===== src/rtl/bnn_pkg.sv =====
// Shared types and constants for the BNN run scheduler.
// Covers scheduler states, error codes and the image/digit limits.
package bnn_pkg;

  typedef enum logic [2:0] {
    ST_IDLE  = 3'd0,
    ST_ARM   = 3'd1,
    ST_RUN   = 3'd2,
    ST_DONE  = 3'd3,
    ST_ERROR = 3'd4,
    ST_CLEAR = 3'd5
  } sched_state_t;

  typedef enum logic [1:0] {
    ERR_NONE       = 2'd0,
    ERR_NOT_READY  = 2'd1,
    ERR_TIMEOUT    = 2'd2,
    ERR_BAD_RESULT = 2'd3
  } err_code_t;

  localparam logic [3:0] DIGIT_MAX = 4'd9;
  localparam int         IMG_BYTES = 113;

  function automatic logic is_busy(input sched_state_t s);
    return (s == ST_ARM) || (s == ST_RUN) || (s == ST_CLEAR);
  endfunction

endpackage


===== src/rtl/bnn_run_scheduler_run_timer.sv =====
// Per-attempt RUN timer: counts up while enabled, holds at the terminal
// count instead of wrapping, and flags expiry on the last allowed cycle.
module run_timer
  import bnn_pkg::*;
#(
  parameter int TIMEOUT_CYCLES = 4096
) (
  input  logic clk,
  input  logic rst_n,
  input  logic clear,
  input  logic enable,
  output logic expired
);

  localparam int            TW = (TIMEOUT_CYCLES > 1) ? $clog2(TIMEOUT_CYCLES) : 1;
  localparam logic [TW-1:0] TC = TW'(TIMEOUT_CYCLES - 1);

  logic [TW-1:0] count_q;

  always_ff @(posedge clk or negedge rst_n) begin
    if (!rst_n) begin
      count_q <= '0;
    end else if (clear) begin
      count_q <= '0;
    end else if (enable && (count_q != TC)) begin
      count_q <= count_q + 1'b1;
    end
  end

  assign expired = enable && (count_q == TC);

endmodule


===== src/rtl/bnn_run_scheduler.sv =====
// Sequences one BNN inference: arm, run with timeout/retry, deliver the digit
// or an error code, and clean up the BNN and image buffer afterwards.
//
// state | meaning
// IDLE  | waiting for start_req
// ARM   | one-cycle BNN clear, timer reset
// RUN   | BNN enabled, waiting for result or timeout
// DONE  | result_data valid until result_ack
// ERROR | err_code reported, waiting for abort/start_req
// CLEAR | one-cycle BNN and image buffer clear
module bnn_run_scheduler
  import bnn_pkg::*;
#(
  parameter int TIMEOUT_CYCLES = 4096,
  parameter int MAX_RETRIES    = 2
) (
  input  logic       clk,
  input  logic       rst_n,
  input  logic       start_req,
  input  logic       abort,
  input  logic       buffer_full,
  input  logic       bnn_result_ready,
  input  logic [3:0] bnn_result,
  input  logic       result_ack,
  output logic       bnn_enable,
  output logic       bnn_clear,
  output logic       buffer_clear_req,
  output logic       result_valid,
  output logic [3:0] result_data,
  output logic       busy,
  output logic [1:0] err_code,
  output logic [1:0] retry_cnt,
  output logic [2:0] state_out
);

  localparam logic [1:0] RETRY_LIMIT = 2'(MAX_RETRIES);

  sched_state_t state_q, state_d;
  err_code_t    err_q, err_d;
  logic [1:0]   retry_q, retry_d;
  logic [3:0]   data_q, data_d;
  logic         bnn_clear_d, buf_clr_d;
  logic         timer_clear, timer_enable, timer_expired;

  assign timer_clear  = (state_q != ST_RUN);
  assign timer_enable = (state_q == ST_RUN);

  run_timer #(
    .TIMEOUT_CYCLES(TIMEOUT_CYCLES)
  ) u_run_timer (
    .clk    (clk),
    .rst_n  (rst_n),
    .clear  (timer_clear),
    .enable (timer_enable),
    .expired(timer_expired)
  );

  always_comb begin
    state_d = state_q;
    err_d   = err_q;
    retry_d = retry_q;
    data_d  = data_q;
    // Abort wins over everything else, so no lower-priority side effects leak.
    if (abort && (state_q != ST_IDLE)) begin
      state_d = ST_CLEAR;
    end else begin
      case (state_q)
        ST_IDLE: begin
          if (start_req) begin
            if (buffer_full) begin
              state_d = ST_ARM;
              err_d   = ERR_NONE;
              retry_d = 2'd0;
            end else begin
              err_d = ERR_NOT_READY;
            end
          end
        end
        ST_ARM: state_d = ST_RUN;
        ST_RUN: begin
          if (bnn_result_ready) begin
            if (bnn_result <= DIGIT_MAX) begin
              state_d = ST_DONE;
              data_d  = bnn_result;
            end else begin
              state_d = ST_ERROR;
              err_d   = ERR_BAD_RESULT;
            end
          end else if (timer_expired) begin
            if (retry_q < RETRY_LIMIT) begin
              state_d = ST_ARM;
              retry_d = retry_q + 2'd1;
            end else begin
              state_d = ST_ERROR;
              err_d   = ERR_TIMEOUT;
            end
          end else if (!buffer_full) begin
            state_d = ST_ERROR;
            err_d   = ERR_NOT_READY;
          end
        end
        ST_DONE: begin
          if (result_ack) state_d = ST_IDLE;
        end
        ST_ERROR: begin
          if (start_req) state_d = ST_CLEAR;
        end
        ST_CLEAR: state_d = ST_IDLE;
        default:  state_d = ST_IDLE;
      endcase
    end

    bnn_clear_d = (state_d == ST_ARM) || (state_d == ST_CLEAR);
    // The consumed image is released both on cleanup and on a normal hand-off.
    buf_clr_d   = (state_d == ST_CLEAR) ||
                  ((state_q == ST_DONE) && (state_d == ST_IDLE));
  end

  always_ff @(posedge clk or negedge rst_n) begin
    if (!rst_n) begin
      state_q          <= ST_IDLE;
      err_q            <= ERR_NONE;
      retry_q          <= 2'd0;
      data_q           <= 4'd0;
      bnn_enable       <= 1'b0;
      bnn_clear        <= 1'b0;
      buffer_clear_req <= 1'b0;
      result_valid     <= 1'b0;
      busy             <= 1'b0;
    end else begin
      state_q          <= state_d;
      err_q            <= err_d;
      retry_q          <= retry_d;
      data_q           <= data_d;
      bnn_enable       <= (state_d == ST_RUN);
      bnn_clear        <= bnn_clear_d;
      buffer_clear_req <= buf_clr_d;
      result_valid     <= (state_d == ST_DONE);
      busy             <= is_busy(state_d);
    end
  end

  assign result_data = data_q;
  assign err_code    = err_q;
  assign retry_cnt   = retry_q;
  assign state_out   = state_q;

endmodule


===== config.mk =====
export PLATFORM = ihp-sg13g2
export DESIGN_NAME = bnn_run_scheduler
export DESIGN_NICKNAME = d
export VERILOG_FILES = /design/src/rtl/bnn_pkg.sv /design/src/rtl/bnn_run_scheduler_run_timer.sv /design/src/rtl/bnn_run_scheduler.sv
export SDC_FILE = /design/constraint.sdc
export NUM_CORES = 1
export LEC_CHECK = 0
export BUFFER_PORTS_ARGS = -buffer_cell sg13g2_buf_2
export CORE_UTILIZATION = 55
export DETAILED_ROUTE_END_ITERATION = 10
export PLACE_DENSITY = 0.87
export SKIP_CTS_REPAIR_TIMING = 1
export SLEW_MARGIN = 20
export SYNTH_ARGS = -nofsm -noshare
export SYNTH_HDL_FRONTEND = slang
export SYNTH_SLANG_ARGS = --single-unit

===== constraint.sdc =====
create_clock -name clk -period 1.8 [get_ports clk]
set_input_delay 0.09 -clock clk [delete_from_list [all_inputs] [get_ports clk]]
set_output_delay 0.09 -clock clk [all_outputs]
set_load 0.03 [all_outputs]

After elaboration in Yosys (flattened, before gate mapping)
Index checks and enable logic that the tools add are counted.
{"block": "op_classes", "eq_ne": 19, "n_addsub": 2, "reduce_logical": 16, "n_lt_le_gt_ge": 2, "mux": 27, "bitwise_logic": 1}
{"cell": "3-bit 2-to-1 mux", "count": 10}
{"cell": "12-bit 2-to-1 mux", "count": 2}
{"cell": "2-bit 2-to-1 mux", "count": 11}
{"cell": "3-bit case mux with 5 select lines", "count": 1}
{"cell": "12-bit by 1-bit adder with 12-bit output, second input constant", "count": 1}
{"cell": "12-bit == test, second input constant", "count": 1}
{"cell": "3-bit by 2-bit == test with 1-bit output, second input constant", "count": 4}
{"cell": "12-bit inequality test, second input constant", "count": 1}
{"cell": "2-bit inequality test, second input constant", "count": 5}
{"cell": "4-bit inequality test, second input constant", "count": 2}
{"cell": "2-bit case mux with 2 select lines", "count": 2}
{"cell": "7-bit AND reduction", "count": 1}
{"cell": "3-bit by 1-bit == test with 1-bit output, second input constant", "count": 2}
{"cell": "3-bit == test, second input constant", "count": 2}
{"cell": "3-bit logical NOT", "count": 2}
{"cell": "6-bit AND reduction", "count": 1}
{"cell": "4-bit less-or-equal comparator, second input constant", "count": 1}
{"cell": "1-bit logical AND", "count": 4}
{"cell": "1-bit logical OR", "count": 4}
{"cell": "4-bit AND reduction", "count": 1}
{"cell": "2-bit nonzero test", "count": 2}
{"cell": "3-bit by 2-bit inequality test with 1-bit output, second input constant", "count": 1}
{"cell": "3-bit inequality test, second input constant", "count": 1}
{"cell": "3-bit nonzero test", "count": 1}
{"cell": "other kinds (4)", "count": 4}
{"block": "word_totals", "ff_bits": 28, "output_inout_bits": 16, "word_cells": 77, "input_bits": 11}

Depth between registers and ports, before layout
Gate-level depths: netlist of run 1.
{"block": "logic_depth", "depth_word": 9, "mapped_depth": 8, "depth_no_buf": 6}

By module
A second synthesis of run 1 with hierarchy kept.
{"block": "unflattened", "cells_unflattened": 148, "area_unflattened_um2": 2612.7}
{"mod": "bnn_run_scheduler", "cells_each": 78, "n_inst": 1, "area_each_um2": 1449.7}
{"mod": "run_timer", "cells_each": 70, "n_inst": 1, "area_each_um2": 1163.0}

Worst setup path before layout of run 1
Ideal clock, no wire load.
{"block": "synth_path", "path_kind": "reg2reg", "start": "register u_run_timer.count_q[0]", "end": "register retry_q[0] (netlist: retry_cnt[0])", "t_arrival_ps": 1103, "setup_ps": 123, "slack_ps": 575, "stages_incl_launch_ff": 7, "n_path_buf": 0, "required_time_ps": 1677, "cell_sequence": "dfrbpq_1 > and4_2 > and4_2 > a21o_1 > a21oi_2 > nor3_2 > mux2_1"}
{"block": "synth_via", "elab_chain_len": 4}
{"element": "from (decl)", "line": "bnn_run_scheduler_run_timer.sv:18", "text": "logic [TW-1:0] count_q;"}
{"element": "from (signal assigned)", "line": "bnn_run_scheduler_run_timer.sv:26", "text": "count_q <= count_q + 1'b1;"}
{"element": "12-bit == test", "line": "bnn_run_scheduler_run_timer.sv:30", "text": "assign expired = enable && (count_q == TC);"}
{"element": "1-bit logical AND", "line": "bnn_run_scheduler_run_timer.sv:30"}
{"element": "2-bit inequality test (no source line)"}
{"element": "7-bit AND reduction (no source line)"}
{"element": "to (signal assigned)", "line": "bnn_run_scheduler.sv:133", "text": "retry_q <= retry_d;"}
{"element": "to (decl)", "line": "bnn_run_scheduler.sv:40", "text": "logic [1:0] retry_q, retry_d;"}
Every way passes these cells.
A chain may end at the register's enable or synchronous reset.

Final worst setup path of run 1
Ends and elaborated chain as after synthesis.

==> results of run 1 <==
kinds of logic after synthesis:
family          Yosys count  share of synthesized area (%)
mux                       7                           4.98
buf+inv                   8                           2.56
compound gates           30                           12.3
xor+xnor                  4                           2.28
simple gates             63                           24.1
flops                    28                           53.8
registers in the layout, summed over array words and instances (netlist names):
register	flops
state_out	3
buffer_clear_req	1
retry_cnt	2
busy	1
bnn_clear	1
err_code	2
result_data	4
bnn_enable	1
result_valid	1
u_run_timer.count_q	12
area by class of cell:
cell class	count	area (µm²)	area share (%)
multi-input combinational	104	1110	39.1
clock buffer	5	45.4	1.59
timing repair buffer	34	294	10.3
inverter	4	21.8	0.765
sequential	28	1370	48.2
layout by cell type, fill, tap and decap left out, drive strengths merged:
master,netlist,routed
and2,7,7
nor2b,6,6
and4,7,7
o21ai,6,6
nor2,11,11
or2,2,2
nand3,4,4
dfrbpq,28,28
inv,4,4
or4,1,1
nand2b,1,1
nand4,4,4
buf,4,39
nor4,2,2
a221oi,2,2
mux2,7,7
xnor2,3,3
a22oi,1,1
a21o,6,6
nand2,11,11
and3,2,2
xor2,1,1
nor3,5,5
a21oi,15,15
where the power goes:
group	switching, W	internal (W)
sequential	0.0000366	0.000948
combinational	0.000188	0.000112
clock	0.000116	0.0000560
layer usage:
layer / track usage (%) / vias to the layer above / wire length [µm]
Metal5: 0 / - / 0
Metal4: 0.0919 / 0 / 117
Metal2: 16.7 / 534 / 2430
Metal3: 8.76 / 30 / 1850
Metal1: - / 597 / -
metrics by stage:
step	cell area [µm²]	power (W)
after global routing	2840	0.00152
after global placement	2800	0.00129
after floorplan	2550	0.00119
after detailed placement	2800	0.00131
final	2840	0.00146
after CTS	2840	0.00147
worst min-delay path by stage:
stage | startpoint | endpoint | slack, ns | cells after the start
floorplan | buffer_full | err_code[0]$_DFFE_PN0P_ | 0.17 | 1
global placement | buffer_full | err_code[0]$_DFFE_PN0P_ | 0.27 | 2
detailed placement | buffer_full | err_code[0]$_DFFE_PN0P_ | 0.28 | 2
CTS | buffer_full | err_code[0]$_DFFE_PN0P_ | 0.05 | 2
global route | buffer_full | err_code[0]$_DFFE_PN0P_ | 0.04 | 2
finish | buffer_full | err_code[0]$_DFFE_PN0P_ | 0.06 | 2
worst register-to-register path: stages (launching register included):
cell and delay [ns]:
dfrbpq_1 0.25, and4_2 0.24, and4_2 0.23, a21o_1 0.13, a21oi_2 0.13, nor3_2 0.12, mux2_1 0.17
==> metrics, run 1 <==
outcome finished clean; Clock Path Buffers 2; Levels on crit path 6; CTS buffer count 5; top cell family by delay on the critical path simple AND/OR/NAND/NOR gates; synthesized flop and latch total 28; worst path cell trace and4_2 -> and4_2 -> a21o_1 -> a21oi_2 -> nor3_2 -> mux2_1; wire length per cell between 20 and 30 µm; CTS tree done; period utilisation layout around three quarters; Via-to-Cell Ratio 6.63; Hold Path Class input port to register; Max Transition Viols Final 0; GRT Util Overall between 6 and 7%; dpl ws 0.476 ns; RSZ-0062 raised after global routing false; max-cap violations 0; Max Clk Rate around 730 MHz; Rows 17; Crit. Startpoint u_run_timer.count_q[0]$_DFFE_PN0P_; Syn. warnings 1; WP data required approximately 1.9 ns; P&R area growth vs syn 11.6%; Clock Latency Late Sink around 0.20 ns; most frequent cell after synthesis dfrbpq_1; Worst Skew approximately 0.0059 ns; antenna cells 0; fillers 218; PortBufs 26; Post-Layout Cell Count between 150 and 200; Final Hold Vio Count 0; reg-to-reg endpoint retry_cnt[0]$_DFFE_PN0P_; WP buf/inv 0; first-pass GRT wire length about 7300 µm; Mean Syn Cell Area about 18 µm²; max-fanout violation count 0; GPL Wtd Cong 0.490; R2R Setup Slk 0.43 ns; Finished Core Util around two thirds; Final nets approximately 190; Die Area 10600 µm²; TritonRoute pass-1 iters 4; CP max FO 8; clock slew at reported path FFs roughly 0.070 ns; final setup violating endpoints 0; startpoint types register; Detail Placement HPWL about 3500 µm; Pleak 108 nW; worst reg2reg path depth 6; Pwr Density roughly 510 nW/µm²; Most common cell on crit path and4_2; CP Capture Type register; CP max stage cell dfrbpq_1; largest area contributor in the netlist dfrbpq_1; drc violations 0; critical path class register to register; final WL between 4000 and 5000 µm; Least-Margin Pin Slew approximately 0.26 ns; relative slew slack around nine tenths; Top Ports 27; core area roughly 4300 µm²; top cells by area, synth dfrbpq_1 (54%), a21oi_1 (5.0%), mux2_1 (5.0%), nor2_1 (3.1%), nand2_1 (2.8%); Clock Tree Root buf_2; Sum Neg Setup Slack 0 ns; syn_nets 151; Post-Synthesis Cells 140; sequential-to-total area share from yosys stat ~54%; vias in the first global route 1199; starting density of the core 58.6%; fin crit period roughly 1.4 ns; CP arrival about 1.5 ns; cell count after placement 170; worst flop-to-flop path startpoint u_run_timer.count_q[0]$_DFFE_PN0P_; Worst Hold Slack 0.0637 ns; VDD IR max between 0.005 and 0.006 V; initial antenna violation count 0; Well Taps 0; final antenna-violating net count 0; worst setup path end retry_cnt[0]$_DFFE_PN0P_; Worst Setup Slack, final 0.433 ns; clk sinks 28; Yosys cell types 31; Die Height a little over 100 µm; die width a little over 100 µm; grt ovf 0; pin count of the biggest net entering global routing 9; max incr delay on CP about 0.25 ns; share of layout cells above drive strength 1 between 20% and 30%; H-tree depth 2; top cell type's share of synthesized area between 50% and 60%; initial DRC count ~110; commonest cells in the netlist dfrbpq_1 (28), a21oi_1 (14), nor2_1 (11); Synth Cell Area around 2500 µm²; via count 1161; Synth Flop Type dfrbpq_1
(Power assumes the default switching activity.)
==> run 2, diff against run 1 <==
--- a/config.mk
+++ b/config.mk
@@ -6,9 +6,9 @@
 export NUM_CORES = 1
 export LEC_CHECK = 0
 export BUFFER_PORTS_ARGS = -buffer_cell sg13g2_buf_2
-export CORE_UTILIZATION = 55
+export CORE_UTILIZATION = 50
 export DETAILED_ROUTE_END_ITERATION = 10
-export PLACE_DENSITY = 0.87
+export PLACE_DENSITY = 0.84
 export SKIP_CTS_REPAIR_TIMING = 1
 export SLEW_MARGIN = 20
 export SYNTH_ARGS = -nofsm -noshare
==> constraint.sdc (replaced) <==
create_clock -name clk -period 1.1 [get_ports clk]
set_input_delay 0.055 -clock clk [delete_from_list [all_inputs] [get_ports clk]]
set_output_delay 0.055 -clock clk [all_outputs]
set_load 0.03 [all_outputs]
==> metrics, run 2 (synthesized netlist as in run 1, its figures left out) <==
outcome complete, but fails checks (was finished clean); failing checks negative setup slack; core area 4830 µm² (was 4350 µm²); antenna cells 0 (unchanged); die width 106 µm (was 103 µm); cell count after placement 200 (was 170); period utilisation layout 113% (was 76.0%); final WL 4600 µm (was 4400 µm); RSZ-0062 raised after global routing true (was false); Die Height 106 µm (was 103 µm); Largest Register u_run_timer.count_q (unchanged); GPL Wtd Cong 0.461 (was 0.490); Pwr Density 802 nW/µm² (was 512 nW/µm²); Worst Setup Slack, final -0.145 ns (was 0.433 ns); clock slew at reported path FFs 0.05 ns (was 0.07 ns); Top Ports 27 (unchanged); Pwr Total 0.00258 W (was 0.00146 W); WP data required 1.17 ns (was 1.89 ns); drc violations 0 (unchanged); Worst Skew 0.00277 ns (was 0.00587 ns); Clock Path Buffers 2 (unchanged); wire length per cell 21.7 µm (was 25.1 µm); Well Taps 0 (unchanged); P&R area growth vs syn 26.0% (was 11.6%); worst flop-to-flop path startpoint u_run_timer.count_q[3]$_DFFE_PN0P_ (was u_run_timer.count_q[0]$_DFFE_PN0P_); Max Clk Rate 803 MHz (was 731 MHz); Clock Latency Late Sink 0.20 ns (about the same); via count 1277 (was 1161); most common cell after layout, fill and taps aside buf_1 (was buf_2); Largest register FFs 12 (unchanged); grt ovf 0 (unchanged); vias in the first global route 1273 (was 1199); most frequent cells in the layout buf_1 (36), buf_2 (33), dfrbpq_1 (19), a21oi_1 (14), nand2_1 (10) (was buf_2 (31), dfrbpq_1 (28), a21oi_1 (14), nor2_1 (11), nand2_1 (10)); clk sinks 28 (unchanged); Crit. Startpoint u_run_timer.count_q[3]$_DFFE_PN0P_ (was u_run_timer.count_q[0]$_DFFE_PN0P_); CP arrival 1.31 ns (was 1.46 ns); max-fanout violation count 0 (unchanged); Final Hold Vio Count 0 (unchanged); share of layout cells above drive strength 1 30.2% (was 22.3%); HP Start buffer_full (unchanged); Detail Placement HPWL 3620 µm (was 3450 µm); initial antenna violation count 0 (unchanged); register area 1390 µm² (was 1370 µm²); CP Capture Type register (unchanged); Clock Tree Root buf_4 (was buf_2); relative slew slack 91.3% (was 89.7%); fin crit period 1.25 ns (was 1.37 ns); Least-Margin Pin Slew 0.219 ns (was 0.257 ns); max-cap violations 0 (unchanged); fillers 220 (was 218); critical path class register to register (unchanged); GRT Util Overall 5.85% (was 6.12%); Hold Path Class input port to register (unchanged); starting density of the core 52.7% (was 58.6%); Die Area 11300 µm² (was 10600 µm²); Max Transition Viols Final 0 (unchanged); CTS tree done (unchanged); H-tree depth 2 (unchanged); startpoint types register (unchanged); pin count of the biggest net entering global routing 9 (unchanged); first-pass GRT wire length 7430 µm (was 7340 µm); PortBufs 26 (unchanged); Rows 18 (was 17); CP max FO 6 (was 8); TritonRoute pass-1 iters 4 (unchanged); Via-to-Cell Ratio 6.02 (was 6.63); Post-Layout Cell Count 212 (was 175); CTS buffer count 5 (unchanged); final antenna-violating net count 0 (unchanged); VDD IR max 0.00933 V (was 0.00551 V); final setup violating endpoints 13 (was 0); Pleak 124 nW (was 108 nW); initial DRC count 62 (was 114); Final nets 222 (was 188); multi-input logic area 1130 µm² (was 1110 µm²)
[run 2: changes by cell type in the layout (fill, tap and decap cells not counted), moves of 3 or more]
cell      delta
buf_1       +28
buf_4        +6
dfrbpq_1     -9
dfrbpq_2     +9
nor2_1       -3
nor2_2       +3
[run 2: final cells by class]
type,instances,share of cell area [%]
clock buffer,8,2.94
inverter,4,0.734
multi-input combinational,104,35.2
sequential,28,43.2
timing repair buffer,68,18.0
[run 2: report_power, final]
part	internal, W	switching, W
registers	0.00156	0.0000535
clock network	0.000199	0.000211
logic	0.000221	0.000328
[run 2: worst max-delay path, cell delays in order, from the launching register on]
cell	delay [ns]
dfrbpq_2	0.19
and4_2	0.21
and4_2	0.20
a21o_1	0.13
a21oi_2	0.12
or4_1	0.22
o21ai_1	0.04
[run 2: path summary, 6_finish.rpt]
kind	endpoint	slack, ns	cells past startpoint
max	retry_cnt[1]$_DFFE_PN0P_	-0.15	6
min	err_code[0]$_DFFE_PN0P_	0.03	2
max reg2reg	retry_cnt[1]$_DFFE_PN0P_	-0.15	6
min reg2reg	err_code[1]$_DFFE_PN0P_	0.30	2
max in group asynchronous	u_run_timer.count_q[8]$_DFFE_PN0P_	0.74	2
min in group asynchronous	state_out[0]$_DFF_PN0_	0.07	1
[run 2: per-layer routing]
metal	up-vias	global-route usage, %	wire length (µm)	part of all wire (%)
Metal5	-	0	0	0
Metal2	597	16.3	2760	60
Metal1	667	-	-	-
Metal3	13	8.11	1790	39
Metal4	0	0	49	1.1
[run 2: per-stage QoR]
step	setup WS, ns	area [µm²]	utilization [%]	hold slack, ns	TNS (ns)
5_1_grt	-0.206	3210	66.5	0.0285	-1.88
2_1_floorplan	-0.104	2570	-	0.136	-0.196
3_5_place_dp	-0.0953	3040	62.9	0.238	-0.645
4_1_cts	-0.123	3140	64.9	0.0282	-0.840
6_report	-0.145	3210	66.5	0.0317	-1.00
3_3_place_gp	-0.0712	3040	62.9	0.225	-0.385
==> run 3, diff against run 2 <==
--- a/config.mk
+++ b/config.mk
@@ -6,9 +6,12 @@
 export NUM_CORES = 1
 export LEC_CHECK = 0
 export BUFFER_PORTS_ARGS = -buffer_cell sg13g2_buf_2
-export CORE_UTILIZATION = 50
+export CELL_PAD_IN_SITES_DETAIL_PLACEMENT = 0
+export CELL_PAD_IN_SITES_GLOBAL_PLACEMENT = 1
+export CORE_ASPECT_RATIO = 0.75
+export CORE_UTILIZATION = 40
 export DETAILED_ROUTE_END_ITERATION = 10
-export PLACE_DENSITY = 0.84
+export PLACE_DENSITY = 0.83
 export SKIP_CTS_REPAIR_TIMING = 1
 export SLEW_MARGIN = 20
 export SYNTH_ARGS = -nofsm -noshare
==> metrics, run 3 (synthesized netlist as in run 1, its figures left out) <==
Metal4 wire length 92 µm (was 49 µm); first-pass GRT wire length 7310 µm (was 7430 µm); VDD IR max 0.0108 V (was 0.00933 V); Clock Tree Root buf_4 (unchanged); Worst Skew 0.00890 ns (was 0.00277 ns); initial DRC count 45 (was 62); Clock Latency Late Sink 0.20 ns (about the same); CP arrival 1.31 ns (about the same); drc violations 0 (unchanged); relative slew slack 90.7% (was 91.3%); antenna cells 0 (unchanged); RSZ-0062 raised after global routing true (unchanged); GPL Wtd Cong 0.489 (was 0.461); Final nets 224 (was 222); startpoint types register (unchanged); Hold Path Class input port to register (unchanged); H-tree depth 2 (unchanged); final setup violating endpoints 13 (unchanged); starting density of the core 43.3% (was 52.7%); Pwr Density 807 nW/µm² (was 802 nW/µm²); Final Hold Vio Count 0 (unchanged); CTS buffer count 5 (unchanged); wire length per cell 21.9 µm (was 21.7 µm); Largest Register u_run_timer.count_q (unchanged); max-cap violations 0 (unchanged); failing checks negative setup slack (unchanged); Least-Margin Pin Slew 0.232 ns (was 0.219 ns); Rows 17 (was 18); clock slew at reported path FFs 0.05 ns (about the same); CP max stage cell and4_2 (was or4_1); hold path endpoint err_code[0]$_DFFE_PN0P_ (unchanged); Max Clk Rate 819 MHz (was 803 MHz); Well Taps 0 (unchanged); Worst Setup Slack, final -0.121 ns (was -0.145 ns); outcome complete, but fails checks (unchanged); Die Area 13200 µm² (was 11300 µm²); DRT Metal2 WL 2330 µm (was 2760 µm); period utilisation layout 111% (was 113%); CP max FO 4 (was 6); max-fanout violation count 0 (unchanged); WP data required 1.19 ns (was 1.17 ns); most common cell after layout, fill and taps aside buf_1 (unchanged); die width 127 µm (was 106 µm); vias in the first global route 1288 (was 1273); P&R area growth vs syn 26.5% (was 26.0%); fin crit period 1.22 ns (was 1.25 ns); critical path class register to register (unchanged); Most common cell on crit path and4_2 (unchanged); worst flop-to-flop path startpoint u_run_timer.count_q[11]$_DFFE_PN0P_ (was u_run_timer.count_q[3]$_DFFE_PN0P_); reg-to-reg endpoint retry_cnt[0]$_DFFE_PN0P_ (was retry_cnt[1]$_DFFE_PN0P_); core area 5890 µm² (was 4830 µm²); Max Transition Viols Final 0 (unchanged); final WL 4680 µm (was 4600 µm); share of layout cells above drive strength 1 28.5% (was 30.2%); HP Start buffer_full (unchanged); Top Ports 27 (unchanged); WL Metal3 2260 µm (was 1790 µm); worst reg2reg path depth 6 (unchanged); grt ovf 0 (unchanged); Detail Placement HPWL 3650 µm (was 3620 µm); Pleak 179 nW (was 124 nW); Clock Path Buffers 2 (unchanged); GRT Util Overall 4.95% (was 5.85%); CP Capture Type register (unchanged); Die Height 104 µm (was 106 µm); most frequent cells in the layout buf_1 (40), buf_2 (32), dfrbpq_1 (21), a21oi_1 (14), nand2_1 (10) (was buf_1 (36), buf_2 (33), dfrbpq_1 (19), a21oi_1 (14), nand2_1 (10)); worst path cell trace and4_2 -> and4_2 -> a22oi_1 -> a21o_2 -> nor3_2 -> mux2_1 (was and4_2 -> and4_2 -> a21o_1 -> a21oi_2 -> or4_1 -> o21ai_1); R2R Setup Slk -0.12 ns (was -0.15 ns); final antenna-violating net count 0 (unchanged); Largest register FFs 12 (unchanged); Sum Neg Setup Slack -1.00 ns (about the same); via count 1241 (was 1277); pin count of the biggest net entering global routing 9 (unchanged); dpl ws -0.137 ns (was -0.0953 ns); Via-to-Cell Ratio 5.80 (was 6.02); PortBufs 26 (unchanged); WHS Path Cells 2 (unchanged); CTS tree done (unchanged); Pwr Total 0.00260 W (was 0.00258 W); clk sinks 28 (unchanged); TritonRoute pass-1 iters 4 (unchanged); max incr delay on CP 0.20 ns (was 0.22 ns); fillers 337 (was 220); initial antenna violation count 0 (unchanged); Finished Core Util 54.8% (was 66.5%)
==> run 3: stage by stage <==
stage,area (µm²),std cells,hold slack [ns]
after floorplan,2570,140,0.136
after global placement,3020,197,0.236
after detailed placement,3020,197,0.235
after CTS,3110,205,0.0202
after global routing,3230,214,0.0317
final,3230,214,0.0276
==> run 3: worst max path at each step <==
stage | startpoint | to | slack (ns) | depth (start not counted)
detailed placement | u_run_timer.count_q[11]$_DFFE_PN0P_ | retry_cnt[0]$_DFFE_PN0P_ | -0.14 | 6
finish | u_run_timer.count_q[11]$_DFFE_PN0P_ | retry_cnt[0]$_DFFE_PN0P_ | -0.12 | 6
global placement | u_run_timer.count_q[11]$_DFFE_PN0P_ | retry_cnt[1]$_DFFE_PN0P_ | -0.09 | 6
floorplan | u_run_timer.count_q[10]$_DFFE_PN0P_ | retry_cnt[0]$_DFFE_PN0P_ | -0.10 | 6
global route | u_run_timer.count_q[2]$_DFFE_PN0P_ | result_valid$_DFF_PN0_ | -0.17 | 8
CTS | u_run_timer.count_q[11]$_DFFE_PN0P_ | retry_cnt[0]$_DFFE_PN0P_ | -0.16 | 6
==> run 3: per-layer routing <==
layer	global-route usage, %	vias to the layer above	share of wire, %
Metal5	0	-	0
Metal2	11.3	555	50
Metal4	0	0	2.0
Metal1	-	674	-
Metal3	8.72	12	48
==> run 3: layout make-up <==
class	count	area (µm²)	area share, %
inverters	4	23.6	0.731
flip-flops and latches	28	1380	42.9
clock buffers	8	94.3	2.92
multi-input cells	104	1150	35.7
repair buffers	70	573	17.8
==> run 3: critical path: cells and delay by family, from the launching register on <==
family | cells | cell delay, ns
AOI/OAI and AO/OA | 2 | 0.27
and+or+nand+nor | 3 | 0.47
DFF | 1 | 0.19
muxes | 1 | 0.17
==> run 3: where the power goes <==
| group | internal, W | total (W) | switching [W] |
|---|---|---|---|
| sequential | 0.00156 | 0.00162 | 0.0000551 |
| clock | 0.000199 | 0.000417 | 0.000218 |
| combinational | 0.000232 | 0.000568 | 0.000336 |
